## src/rtl/bshift_pkg.sv

```systemverilog
// Shared definitions for the pipelined barrel shifter: op encodings and
// width-legality helpers used by the elaboration checks.
package bshift_pkg;

  // Operation select carried down the pipeline with each word.
  typedef enum logic [1:0] {
    OP_SLL = 2'b00,
    OP_SRL = 2'b01,
    OP_SRA = 2'b10,
    OP_ROR = 2'b11
  } op_e;

  localparam int unsigned MinWidth = 4;
  localparam int unsigned MaxWidth = 64;

  // True when v is a non-zero power of two.
  function automatic bit is_pow2(input int unsigned v);
    return (v != 0) && ((v & (v - 1)) == 0);
  endfunction

  // True when w is a legal data width for the shifter.
  function automatic bit width_ok(input int unsigned w);
    return is_pow2(w) && (w >= MinWidth) && (w <= MaxWidth);
  endfunction

endpackage

```

## src/rtl/shift_stage.sv

```systemverilog
// One conditional shift of fixed distance DIST, covering all four ops.
// Purely combinational; the top level registers the result.
module shift_stage
  import bshift_pkg::*;
#(
  parameter int unsigned WIDTH = 32,
  parameter int unsigned DIST  = 1
) (
  input  logic [WIDTH-1:0] i_data,
  input  logic             i_en,
  input  op_e              i_op,
  output logic [WIDTH-1:0] o_data
);

  if ((DIST == 0) || (DIST >= WIDTH)) begin : g_bad_dist
    $error("shift_stage: DIST must be in 1..WIDTH-1");
  end

  logic [WIDTH-1:0] w_sll;
  logic [WIDTH-1:0] w_srl;
  logic [WIDTH-1:0] w_sra;
  logic [WIDTH-1:0] w_ror;

  // All four candidate results at this stage's fixed distance.
  always_comb begin
    w_sll = i_data << DIST;
    w_srl = i_data >> DIST;
    w_sra = $signed(i_data) >>> DIST;
    // Bits leaving the LSB end re-enter at the MSB end.
    w_ror = (i_data >> DIST) | (i_data << (WIDTH - DIST));
  end

  // Select by op when this stage's amount bit is set, else pass through.
  always_comb begin
    o_data = i_data;
    if (i_en) begin
      unique case (i_op)
        OP_SLL:  o_data = w_sll;
        OP_SRL:  o_data = w_srl;
        OP_SRA:  o_data = w_sra;
        OP_ROR:  o_data = w_ror;
        default: o_data = i_data;
      endcase
    end
  end

endmodule

```

## src/rtl/barrel_shifter_pipe.sv

```systemverilog
// Pipelined barrel shifter: log2(WIDTH) registered stages, largest shift
// distance first, with a single global stall driven by the output handshake.
module barrel_shifter_pipe
  import bshift_pkg::*;
#(
  parameter int unsigned WIDTH = 32
) (
  input  logic                     clk,
  input  logic                     rst,
  input  logic                     in_valid,
  output logic                     in_ready,
  input  logic [WIDTH-1:0]         in_data,
  input  logic [$clog2(WIDTH)-1:0] in_amt,
  input  logic [1:0]               in_op,
  output logic                     out_valid,
  input  logic                     out_ready,
  output logic [WIDTH-1:0]         out_data
);

  // Stage count and amount width; derived, never overridden.
  localparam int unsigned SHW = $clog2(WIDTH);

  if (!width_ok(WIDTH)) begin : g_bad_width
    $error("barrel_shifter_pipe: WIDTH must be a power of two in 4..64");
  end

  // Pipeline registers, one entry per stage.
  logic [WIDTH-1:0] r_data  [SHW];
  logic [SHW-1:0]   r_amt   [SHW];
  op_e              r_op    [SHW];
  logic [SHW-1:0]   r_valid;

  // Per-stage inputs (previous stage or the input port) and shifted result.
  logic [WIDTH-1:0] w_src_data  [SHW];
  logic [SHW-1:0]   w_src_amt   [SHW];
  op_e              w_src_op    [SHW];
  logic [SHW-1:0]   w_src_valid;
  logic [WIDTH-1:0] w_shifted   [SHW];

  logic w_advance;

  // Whole pipeline moves together; it only stops when a result is stuck.
  always_comb begin
    w_advance = !r_valid[SHW-1] || out_ready;
    // Reset forces acceptance visible; the word is discarded by the reset.
    in_ready  = w_advance || rst;
    out_valid = r_valid[SHW-1];
    out_data  = r_data[SHW-1];
  end

  for (genvar k = 0; k < SHW; k++) begin : g_stage
    localparam int unsigned AmtBit = SHW - 1 - k;
    localparam int unsigned Dist   = 1 << AmtBit;

    if (k == 0) begin : g_src_port
      assign w_src_data[k]  = in_data;
      assign w_src_amt[k]   = in_amt;
      assign w_src_op[k]    = op_e'(in_op);
      assign w_src_valid[k] = in_valid;
    end else begin : g_src_reg
      assign w_src_data[k]  = r_data[k-1];
      assign w_src_amt[k]   = r_amt[k-1];
      assign w_src_op[k]    = r_op[k-1];
      assign w_src_valid[k] = r_valid[k-1];
    end

    shift_stage #(
      .WIDTH(WIDTH),
      .DIST (Dist)
    ) u_shift (
      .i_data(w_src_data[k]),
      .i_en  (w_src_amt[k][AmtBit]),
      .i_op  (w_src_op[k]),
      .o_data(w_shifted[k])
    );
  end

  // Stage registers: clear on reset, advance together, hold while stalled.
  // Payload loads only with a valid word, so bubbles never sample inputs.
  always_ff @(posedge clk) begin
    if (rst) begin
      r_valid <= '0;
      for (int k = 0; k < SHW; k++) begin
        r_data[k] <= '0;
        r_amt[k]  <= '0;
        r_op[k]   <= OP_SLL;
      end
    end else if (w_advance) begin
      r_valid <= w_src_valid;
      for (int k = 0; k < SHW; k++) begin
        if (w_src_valid[k]) begin
          r_data[k] <= w_shifted[k];
          r_amt[k]  <= w_src_amt[k];
          r_op[k]   <= w_src_op[k];
        end
      end
    end
  end

endmodule

```

## config.mk

```make
export PLATFORM = ihp-sg13g2
export DESIGN_NAME = barrel_shifter_pipe
export DESIGN_NICKNAME = d
export VERILOG_FILES = /design/src/rtl/bshift_pkg.sv /design/src/rtl/shift_stage.sv /design/src/rtl/barrel_shifter_pipe.sv
export SDC_FILE = /design/constraint.sdc
export NUM_CORES = 1
export LEC_CHECK = 0
export BUFFER_PORTS_ARGS = -buffer_cell sg13g2_buf_2
export CAP_MARGIN = 20
export CORE_MARGIN = 20
export CORE_UTILIZATION = 55
export CTS_BUF_LIST = sg13g2_buf_16
export DETAILED_ROUTE_END_ITERATION = 8
export GPL_ROUTABILITY_DRIVEN = 0
export HOLD_SLACK_MARGIN = 0.06
export PLACE_DENSITY = 0.9
export SLEW_MARGIN = 20
export SYNTH_ARGS = -nofsm -noshare
export SYNTH_HDL_FRONTEND = slang
export SYNTH_SLANG_ARGS = --single-unit
```

## constraint.sdc

```tcl
create_clock -name clk -period 1 [get_ports clk]
set_input_delay 0 -clock clk [delete_from_list [all_inputs] [get_ports clk]]
set_output_delay 0 -clock clk [all_outputs]
set_load 0.02 [all_outputs]
```

==> results.yml, run 1 <==
run_status:
  run_status: "finished, violations left"
  failed_checks: "max-fanout violations, negative setup slack"
setup_path:
  crit_buf_inv: 4
  crit_required_ns: 1.15
  crit_family: "buffers and inverters"
  worst_setup_path_start_kind: "flip-flop"
  end_kind: "flip-flop"
  slowest_stage: "dfrbpq_2"
  crit_arrival_ns: 1.17
  crit_chain: "nand2b_2 > buf_2 > nand3b_1 > buf_4 > buf_4 > buf_2 > o21ai_1"
  reg2reg_depth: 7
  critPathMaxFanout: 8
  worst-setup-path-type: "flip-flop to flip-flop"
  cp_num_cells: 7
  slowest_delay_ns: 0.19
floorplanning:
  dieArea_um2: 52300
  rows: 49
  die_h_um: 229
  taps: 0
  start_util_pct: 56.2
  boundaryPins: 77
  chipWidth_um: 229
  core_um2: 34900
final_layout:
  drive_above_1_share_pct: 23.5
  antennaDiodeCount: 0
  area_growth_pct: 31.4
  nets: 1627
min_path:
  hold_class: "input pin to flip-flop"
  whs_path_depth: 4
routing:
  routed_wl_um: 43600
  post_drt_via_cell_ratio: 6.36
  antenna_left: 0
  drc: 0
  metal4_length_um: 4350
  dr.pass1.iters: 5
  wl_per_cell_um: 27.4
  vias: 10100
  wl_metal2_um: 23600
  drt_iter0_markers: 877
  wl_metal3_um: 15600
global_route:
  grt_usage_pct: 10.5
  grt_pass1_wl_um: 64400
  grt_max_degree: 17
  grt_overflow: 0
  antenna_found_initial: 0
  grt_pass1_vias: 9513
timing:
  relSlewSlack_pct: 91.6
  setup_viol_count_final: 15
  final-hold-violation-count: 0
  skew_ns: 0.0165
  drv_slew: 0
  rsz0062_at_grt: "yes"
  holdWs_ns: 0.117
  tightestPinTransition_ns: 0.211
  finalSetupTns_ns: -0.109
  period_needed_ns: 1.02
  postLayoutSetupSlackWorst_ns: -0.0187
  timing.final.crit_share_pct: 102
  fmax_mhz: 982
  drv_fanout: 1
cts:
  cts_tree: "built"
  numClockSinks: 183
  cts_made_buffers: 49
  clockBufferDepth: 3
  cts_max_level: 5
  clk_pin_slew_ns: 0.02
  clock_latency_ns: 0.30
  cts_root_buffer: "buf_16"
yosys:
  syn_area_um2: 19600
  yosys.area_share.simple_pct: 13.1
  synth-seq-cells: 183
  synth.most_common_cell: "o21ai_1"
  synth_compound_area_share_pct: 20.0
  yosys_warnings: 1
  ys.flop_type: "dfrbpq_1"
  ys_top_cells_by_count: "236 x o21ai_1, 183 x dfrbpq_1, 161 x nand2_1"
  synth-xor-area-share_pct: 0
  synth_seq_area_share_pct: 45.8
  syn_inst: 1135
  avgSynthCellArea_um2: 17.3
  yosysTopAreaCell: "dfrbpq_1"
  synth_comb_area_leader: "compound AO/OA/AOI/OAI gates"
  muxShareOfSynthArea_pct: 12.1
  synth_top_area_share_pct: 45.8
  yosys-top-cells-area: "dfrbpq_1 46%, o21ai_1 11%, mux2_1 8.1%"
  yosysUniqueCellTypes: 33
power_and_ir_drop:
  leakagePower_nw: 821
  p_per_area_nw_per_um2: 833
  ir_drop_v: 0.0141
placement:
  numPortBuffers: 76
  dpl.hpwl_um: 28600
job:
  maxCapViolCount: 0
[registers in the layout, summed over array words and instances, names as in the netlist]
register	count
r_data	160
r_valid	5
r_amt	10
r_op	8
[power breakdown]
part | switching (mW) | total [mW] | internal, mW
Sequential | 0.133 | 10.3 | 10.1
Combinational | 0.640 | 1.27 | 0.634
Clock | 2.79 | 9.91 | 7.12
Total | 3.57 | 21.5 | 17.9
[cell type report]
cell class | instances | area [um2]
multi-input cells | 812 | 8960
tie cells | 183 | 1330
fillers | 1347 | 9110
inverters | 34 | 189
clock inverters | 9 | 49.0
clock buffers | 49 | 2220
flip-flops and latches | 183 | 8970
repair buffers | 321 | 4020
[kinds of logic (layout without fill, tap and decap cells)]
| logic type | count (synthesis) | count (layout) |
|---|---|---|
| DFF | 183 | 183 |
| muxes | 127 | 127 |
| other | 1 | 183 |
| buffers and inverters | 139 | 413 |
| AOI/OAI and AO/OA | 375 | 375 |
| and+or+nand+nor | 310 | 310 |
[cell usage in the layout (no fill, tap or decap), types with 14 or more instances in the layout]
cell type | netlist | layout
inv_1 | 33 | 41
dlygate4sd3_1 | 0 | 43
buf_16 | 0 | 54
nand2_2 | 1 | 24
or2_1 | 31 | 30
nor2b_1 | 52 | 52
o21ai_1 | 236 | 236
a22oi_1 | 53 | 53
mux2_1 | 87 | 87
a21oi_2 | 50 | 53
mux2_2 | 40 | 40
and2_1 | 14 | 14
buf_2 | 29 | 124
nand2_1 | 161 | 138
nor2_1 | 21 | 19
buf_1 | 21 | 88
tiehi | 1 | 183
dfrbpq_1 | 183 | 180
a221oi_1 | 25 | 25
buf_8 | 40 | 49
[tightest hold or removal path: cells and delay by family]
family                 cells  cell delay (ns)
AO/OA/AOI/OAI              2             0.14
buffers and inverters      2             0.22
[per-layer routing]
layer / global-route usage, % / up-vias / share of wire [%]
Metal1: - / 4856 / -
Metal2: 29.4 / 4638 / 54
Metal3: 13.4 / 625 / 36
Metal4: 1.06 / 3 / 10
Metal5: 0 / - / 0.087
[stage by stage]
stage               cells  total power, mW  worst slack [ns]  instance area, um2  util (%)
floorplan            1317             11.0            0.0577               20900         -
global placement     1464             11.3            0.0104               21900      62.8
detailed placement   1466             11.3            -0.182               21900      62.9
CTS                  1574             21.3          -0.00237               25000      71.8
global route         1591             21.9           -0.0558               25700      73.8
finish               1591             21.5           -0.0187               25700      73.8
[worst paths after layout]
check | startpoint | endpoint | slack [ns]
setup reg to reg | r_valid[4] | r_data[0][145] | -0.02
setup / recovery | r_valid[4] | r_data[0][145] | -0.02
hold reg to reg | r_data[0][152] | r_data[0][152] | 0.28
hold / removal | in_data[31] | r_data[0][15] | 0.12
[timing repair]
action	in CTS	in global routing
endpoints found under the hold margin	41	0
pin swaps	3	33
setup buffers	7	19
hold buffers	43	0
resized for setup	22	84
setup endpoints to repair	72	120
No activity file was read; power rests on OpenSTA's default activity.
==> inputs of run 2 (changes only) <==
MAX_ROUTING_LAYER = Metal4   (was unset)
==> run 2 against run 1 <==
  * The run still ends with max-fanout violations, negative setup slack unresolved
  * Via count shrank 0.56%
  * Setup slack lost 0.0087 ns
  * Sequential power is essentially flat
  * Core utilization grew 0.13 points
  * Cell area grew 0.18%
  * Register-to-register slack is essentially flat
  * Combinational power is essentially flat
  * Routed wire length is essentially flat
  * Clock-buffer cell count is the same
  * Global-route usage grew 4.0 points
  * Clock power is essentially flat
  * Maximum frequency shrank 0.84%
  * Largest cell class unchanged
==> results.yml, run 2 (synthesized netlist as in run 1, its figures left out) <==
global_route:
  grt_overflow: 0
  grt_pass1_vias: 9584
  grt_usage_pct: 14.5
  grt_max_degree: 17
  grt_pass1_wl_um: 64600
  antenna_found_initial: 0
routing:
  top_layer: "Metal4"
  routed_wl_um: 43600
  wl_metal2_um: 23700
  dr.pass1.iters: 5
  drt_iter0_markers: 776
  post_drt_via_cell_ratio: 6.32
  drc: 0
  metal4_length_um: 4190
  antenna_left: 0
  vias: 10100
  wl_per_cell_um: 27.4
  wl_metal3_um: 15700
final_layout:
  final_cell_mix: "236 x o21ai_1, 183 x tiehi, 180 x dfrbpq_1"
  area_growth_pct: 31.7
  top_register: "r_data"
  postLayoutCoreUtil_pct: 74.0
  reg.largest.list: "r_data (160), r_amt (10), r_op (8)"
  multi_input_area_um2: 8960
  register_area_um2: 8970
  nets: 1628
  largest_register_ffs: 160
  drive_above_1_share_pct: 23.6
  antennaDiodeCount: 0
  fillers: 1334
  layout_commonest_cell: "o21ai_1"
placement:
  place_ws_ns: -0.182
  numPortBuffers: 76
  dpl.hpwl_um: 28600
power_and_ir_drop:
  switching_share_pct: 16.7
  ir_drop_v: 0.0140
  p_int_mw: 17.9
  p_per_area_nw_per_um2: 832
  seq_power_share_pct: 47.8
  comb_power_share_pct: 5.9
  total_power_mw: 21.5
  p_switching_mw: 3.57
  leakagePower_nw: 822
  power.share.clock_pct: 46.2
floorplanning:
  boundaryPins: 77
  chipWidth_um: 229
  dieArea_um2: 52300
  start_util_pct: 56.2
  rows: 49
  die_h_um: 229
  taps: 0
  core_um2: 34900
setup_path:
  end_kind: "flip-flop"
  crit_arrival_ns: 1.18
  critPathMaxFanout: 8
  crit_chain: "nand2b_2 > buf_2 > a21oi_2 > buf_8 > buf_2 > nand2_1 > o21ai_1"
  slowest_stage: "dfrbpq_2"
  worst_setup_path_start_kind: "flip-flop"
  path_common_cell: "buf_2"
  crit_required_ns: 1.15
  crit_buf_inv: 3
  slowest_delay_ns: 0.19
  crit_family: "buffers and inverters"
  worst-setup-path-type: "flip-flop to flip-flop"
job:
  maxCapViolCount: 0
timing:
  postLayoutSetupSlackWorst_ns: -0.0274
  final-hold-violation-count: 0
  holdWs_ns: 0.120
  drv_fanout: 1
  tightestPinTransition_ns: 0.233
  relSlewSlack_pct: 90.7
  setup_viol_count_final: 15
  period_needed_ns: 1.03
  fmax_mhz: 973
  skew_ns: 0.0137
  timing.final.crit_share_pct: 103
  drv_slew: 0
  rsz0062_at_grt: "yes"
cts:
  cts_root_buffer: "buf_16"
  clock_latency_ns: 0.30
  cts_made_buffers: 49
  clockBufferDepth: 3
  numClockSinks: 183
  clk_pin_slew_ns: 0.02
  cts_max_level: 5
  cts_tree: "built"
run_status:
  run_status: "finished, violations left"
  failed_checks: "max-fanout violations, negative setup slack"
min_path:
  hold_class: "input pin to flip-flop"
-- run 2: cell types whose count changed in the layout (fill, tap and decap cells not counted), sizes merged --
cell	previous run	this run
buf	327	328
-- run 2: final timing paths --
path | from | end | slack [ns] | depth (start not counted)
hold reg to reg | r_data[0][135] | r_data[0][135] | 0.28 | 2
setup reg to reg | r_valid[4] | r_data[0][138] | -0.03 | 7
hold / removal | in_data[31] | r_data[0][15] | 0.12 | 4
setup / recovery | r_valid[4] | r_data[0][138] | -0.03 | 7
-- run 2: power groups by stage --
stage / logic (mW) / registers [mW] / clock network, mW
after floorplan: 0.766 / 10.3 / 0
after global placement: 0.961 / 10.3 / 0
after detailed placement: 0.998 / 10.3 / 0
after CTS: 1.13 / 10.3 / 9.91
after global routing: 1.36 / 10.3 / 10.3
final: 1.27 / 10.3 / 9.92
-- run 2: area by class of cell --
cell class,instances,share of cell area (%)
timing repair buffer,322,15.8
clock inverter,9,0.190
inverter,34,0.732
tie,183,5.15
clock buffer,49,8.62
sequential,183,34.8
multi-input combinational,812,34.7
-- run 2: worst register-to-register path, stage delays in order (launching register included) --
cell	delay [ns]
dfrbpq_2	0.19
nand2b_2	0.09
buf_2	0.11
a21oi_2	0.08
buf_8	0.10
buf_2	0.13
nand2_1	0.11
o21ai_1	0.07
-- run 2: routing by layer --
metal	vias up	track usage, %
Metal3	620	13.5
Metal1	4849	-
Metal4	0	1.13
Metal5	-	-
Metal2	4596	29.3
-- run 2: per-stage QoR --
| stage | instance area, um2 | setup TNS, ns | cells |
|---|---|---|---|
| 6_report | 25800 | -0.156 | 1592 |
| 5_1_grt | 25800 | -1.94 | 1592 |
| 4_1_cts | 25000 | -0.00237 | 1574 |
| 3_5_place_dp | 21900 | -2.06 | 1466 |
| 3_3_place_gp | 21900 | 0 | 1464 |
| 2_1_floorplan | 20900 | 0 | 1317 |
-- run 2: repair_timing --
item | CTS | global route
endpoints found under the setup margin | 72 | 120
resized for setup | 22 | 87
hold endpoints to repair | 41 | 0
hold buffers | 43 | 0
pin swaps | 3 | 38
setup buffers | 7 | 20
==> inputs of run 3 (changes only) <==
CORE_MARGIN = unset   (was 20)
==> run 3 against run 2 <==
  * The run still ends with max-fanout violations, negative setup slack unresolved
  * Worst hold slack got worse by 0.030 ns
  * Final cell count increased by 0.50%
  * Register-to-register slack worse by 0.06 ns
  * Critical endpoint is now r_data[0][157]
==> results.yml, run 3 (synthesized netlist as in run 1, its figures left out) <==
setup_path:
  worst_r2r_endpoint: "r_data[0][157]"
  worst-setup-path-type: "flip-flop to flip-flop"
  critPathMaxFanout: 7
  timing.rr.start: "r_op[0][7]"
  worst_setup_path_start_kind: "flip-flop"
  cp-startpoint: "r_op[0][7]"
  crit_arrival_ns: 1.25
  crit_required_ns: 1.16
  reg2reg_slack_ns: -0.09
  reg2reg_depth: 7
  end_kind: "flip-flop"
  crit_end: "r_data[0][157]"
power_and_ir_drop:
  p_int_mw: 17.9
  seq_power_share_pct: 47.6
  p_per_area_nw_per_um2: 831
  power.share.clock_pct: 46.4
  leakagePower_nw: 823
  p_switching_mw: 3.67
  switching_share_pct: 17.0
  ir_drop_v: 0.0139
  total_power_mw: 21.6
  comb_power_share_pct: 6.0
floorplanning:
  die_h_um: 224
  boundaryPins: 77
  start_util_pct: 56.2
  rows: 49
  core_um2: 34900
  chipWidth_um: 224
  dieArea_um2: 50000
  taps: 0
cts:
  clock_latency_ns: 0.29
  cts_max_level: 5
  cts_made_buffers: 49
  clockBufferDepth: 3
  numClockSinks: 183
  clk_pin_slew_ns: 0.02
  cts_tree: "built"
  cts_root_buffer: "buf_16"
timing:
  tightestPinTransition_ns: 0.250
  final-hold-violation-count: 0
  postLayoutSetupSlackWorst_ns: -0.0901
  setup_viol_count_final: 83
  rsz0062_at_grt: "yes"
  skew_ns: 0.00836
  finalSetupTns_ns: -1.55
  fmax_mhz: 917
  relSlewSlack_pct: 90.0
  period_needed_ns: 1.09
  drv_fanout: 1
  timing.final.crit_share_pct: 109
  drv_slew: 0
routing:
  drc: 0
  drt_iter0_markers: 958
  wl_per_cell_um: 29.0
  vias: 10400
  wl_metal2_um: 25400
  post_drt_via_cell_ratio: 6.50
  dr.pass1.iters: 5
  metal4_length_um: 5020
  antenna_left: 0
  routed_wl_um: 46400
  wl_metal3_um: 15900
placement:
  numPortBuffers: 76
  dpl.hpwl_um: 29000
  place_ws_ns: -0.236
  placed_area_um2: 22000
final_layout:
  drive_above_1_share_pct: 22.3
  layout_commonest_cell: "o21ai_1"
  reg.largest.list: "r_data (160), r_amt (10), r_op (8)"
  area_growth_pct: 32.5
  final_cell_mix: "236 x o21ai_1, 183 x tiehi, 179 x dfrbpq_1"
  stdcell_area_um2: 25900
  antennaDiodeCount: 0
  top_register: "r_data"
  fillers: 1285
  largest_register_ffs: 160
  nets: 1636
global_route:
  grt_pass1_vias: 9677
  grt_max_degree: 17
  grt_overflow: 0
  grt_usage_pct: 15.3
  antenna_found_initial: 0
  grt_pass1_wl_um: 66300
run_status:
  failed_checks: "max-fanout violations, negative setup slack"
  run_status: "finished, violations left"
job:
  maxCapViolCount: 0
min_path:
  hold_class: "input pin to flip-flop"
-- run 3: cell types whose count changed in the layout (fill, tap and decap cells not counted), moves of 3 or more --
cell / before / now
buf_2: 124 / 107
buf_1: 88 / 102
nand2_1: 138 / 152
nand2_2: 24 / 10
buf_4: 12 / 19
buf_16: 55 / 58
-- run 3: area by class of cell --
cell class / instances / area [um2] / area share, %
Sequential cell: 183 / 8970 / 34.6
Multi-Input combinational cell: 812 / 8900 / 34.3
Timing Repair Buffer: 330 / 4280 / 16.5
Clock buffer: 49 / 2220 / 8.57
Tie cell: 183 / 1330 / 5.12
Inverter: 34 / 192 / 0.741
Clock inverter: 9 / 49.0 / 0.189
-- run 3: power by group through the flow --
| stage | Sequential [mW] | Clock, mW | Combinational [mW] |
|---|---|---|---|
| detailed placement | 10.3 | 0 | 0.989 |
| global placement | 10.3 | 0 | 0.946 |
| global route | 10.3 | 10.3 | 1.38 |
| floorplan | 10.3 | 0 | 0.766 |
| finish | 10.3 | 9.99 | 1.29 |
| CTS | 10.3 | 9.92 | 1.12 |
-- run 3: critical path, stage by stage (launching register included) --
cell and delay [ns]:
dfrbpq_2 0.19, nor2_2 0.07, buf_8 0.11, buf_16 0.08
buf_1 0.08, mux2_1 0.17, o21ai_1 0.15, o21ai_1 0.11
-- run 3: routing by layer --
layer / part of all wire (%) / global-route usage (%) / vias up
Metal1: - / - / 4869
Metal2: 55 / 30.8 / 4836
Metal3: 34 / 13.8 / 687
Metal4: 11 / 1.76 / 0
Metal5: 0 / - / -
-- run 3: stage by stage --
step	util, %	hold WS (ns)	instances
after floorplan	-	0.111	1317
after global placement	62.9	0.178	1460
after detailed placement	63.0	0.181	1466
after CTS	72.0	0.0667	1574
after global routing	74.4	0.0938	1600
final	74.4	0.0898	1600
-- run 3: how the worst min path moves through the flow --
stage	from	endpoint	slack (ns)	cells after the start
floorplan	in_amt[0]	r_amt[0][0]	0.11	2
global placement	in_amt[2]	r_amt[0][2]	0.18	3
detailed placement	in_amt[2]	r_amt[0][2]	0.18	3
CTS	in_amt[4]	r_data[0][30]	0.07	4
global route	in_amt[4]	r_data[0][31]	0.09	4
finish	rst	r_data[0][34]	0.09	5
-- run 3: timing repair --
| item | 4_1_cts | 5_1_grt |
|---|---|---|
| pin swaps | 7 | 57 |
| hold buffers | 43 | 0 |
| endpoints found under the hold margin | 42 | 0 |
| gates resized for setup | 21 | 85 |
| setup buffers | 7 | 27 |
| setup endpoints to repair | 60 | 111 |
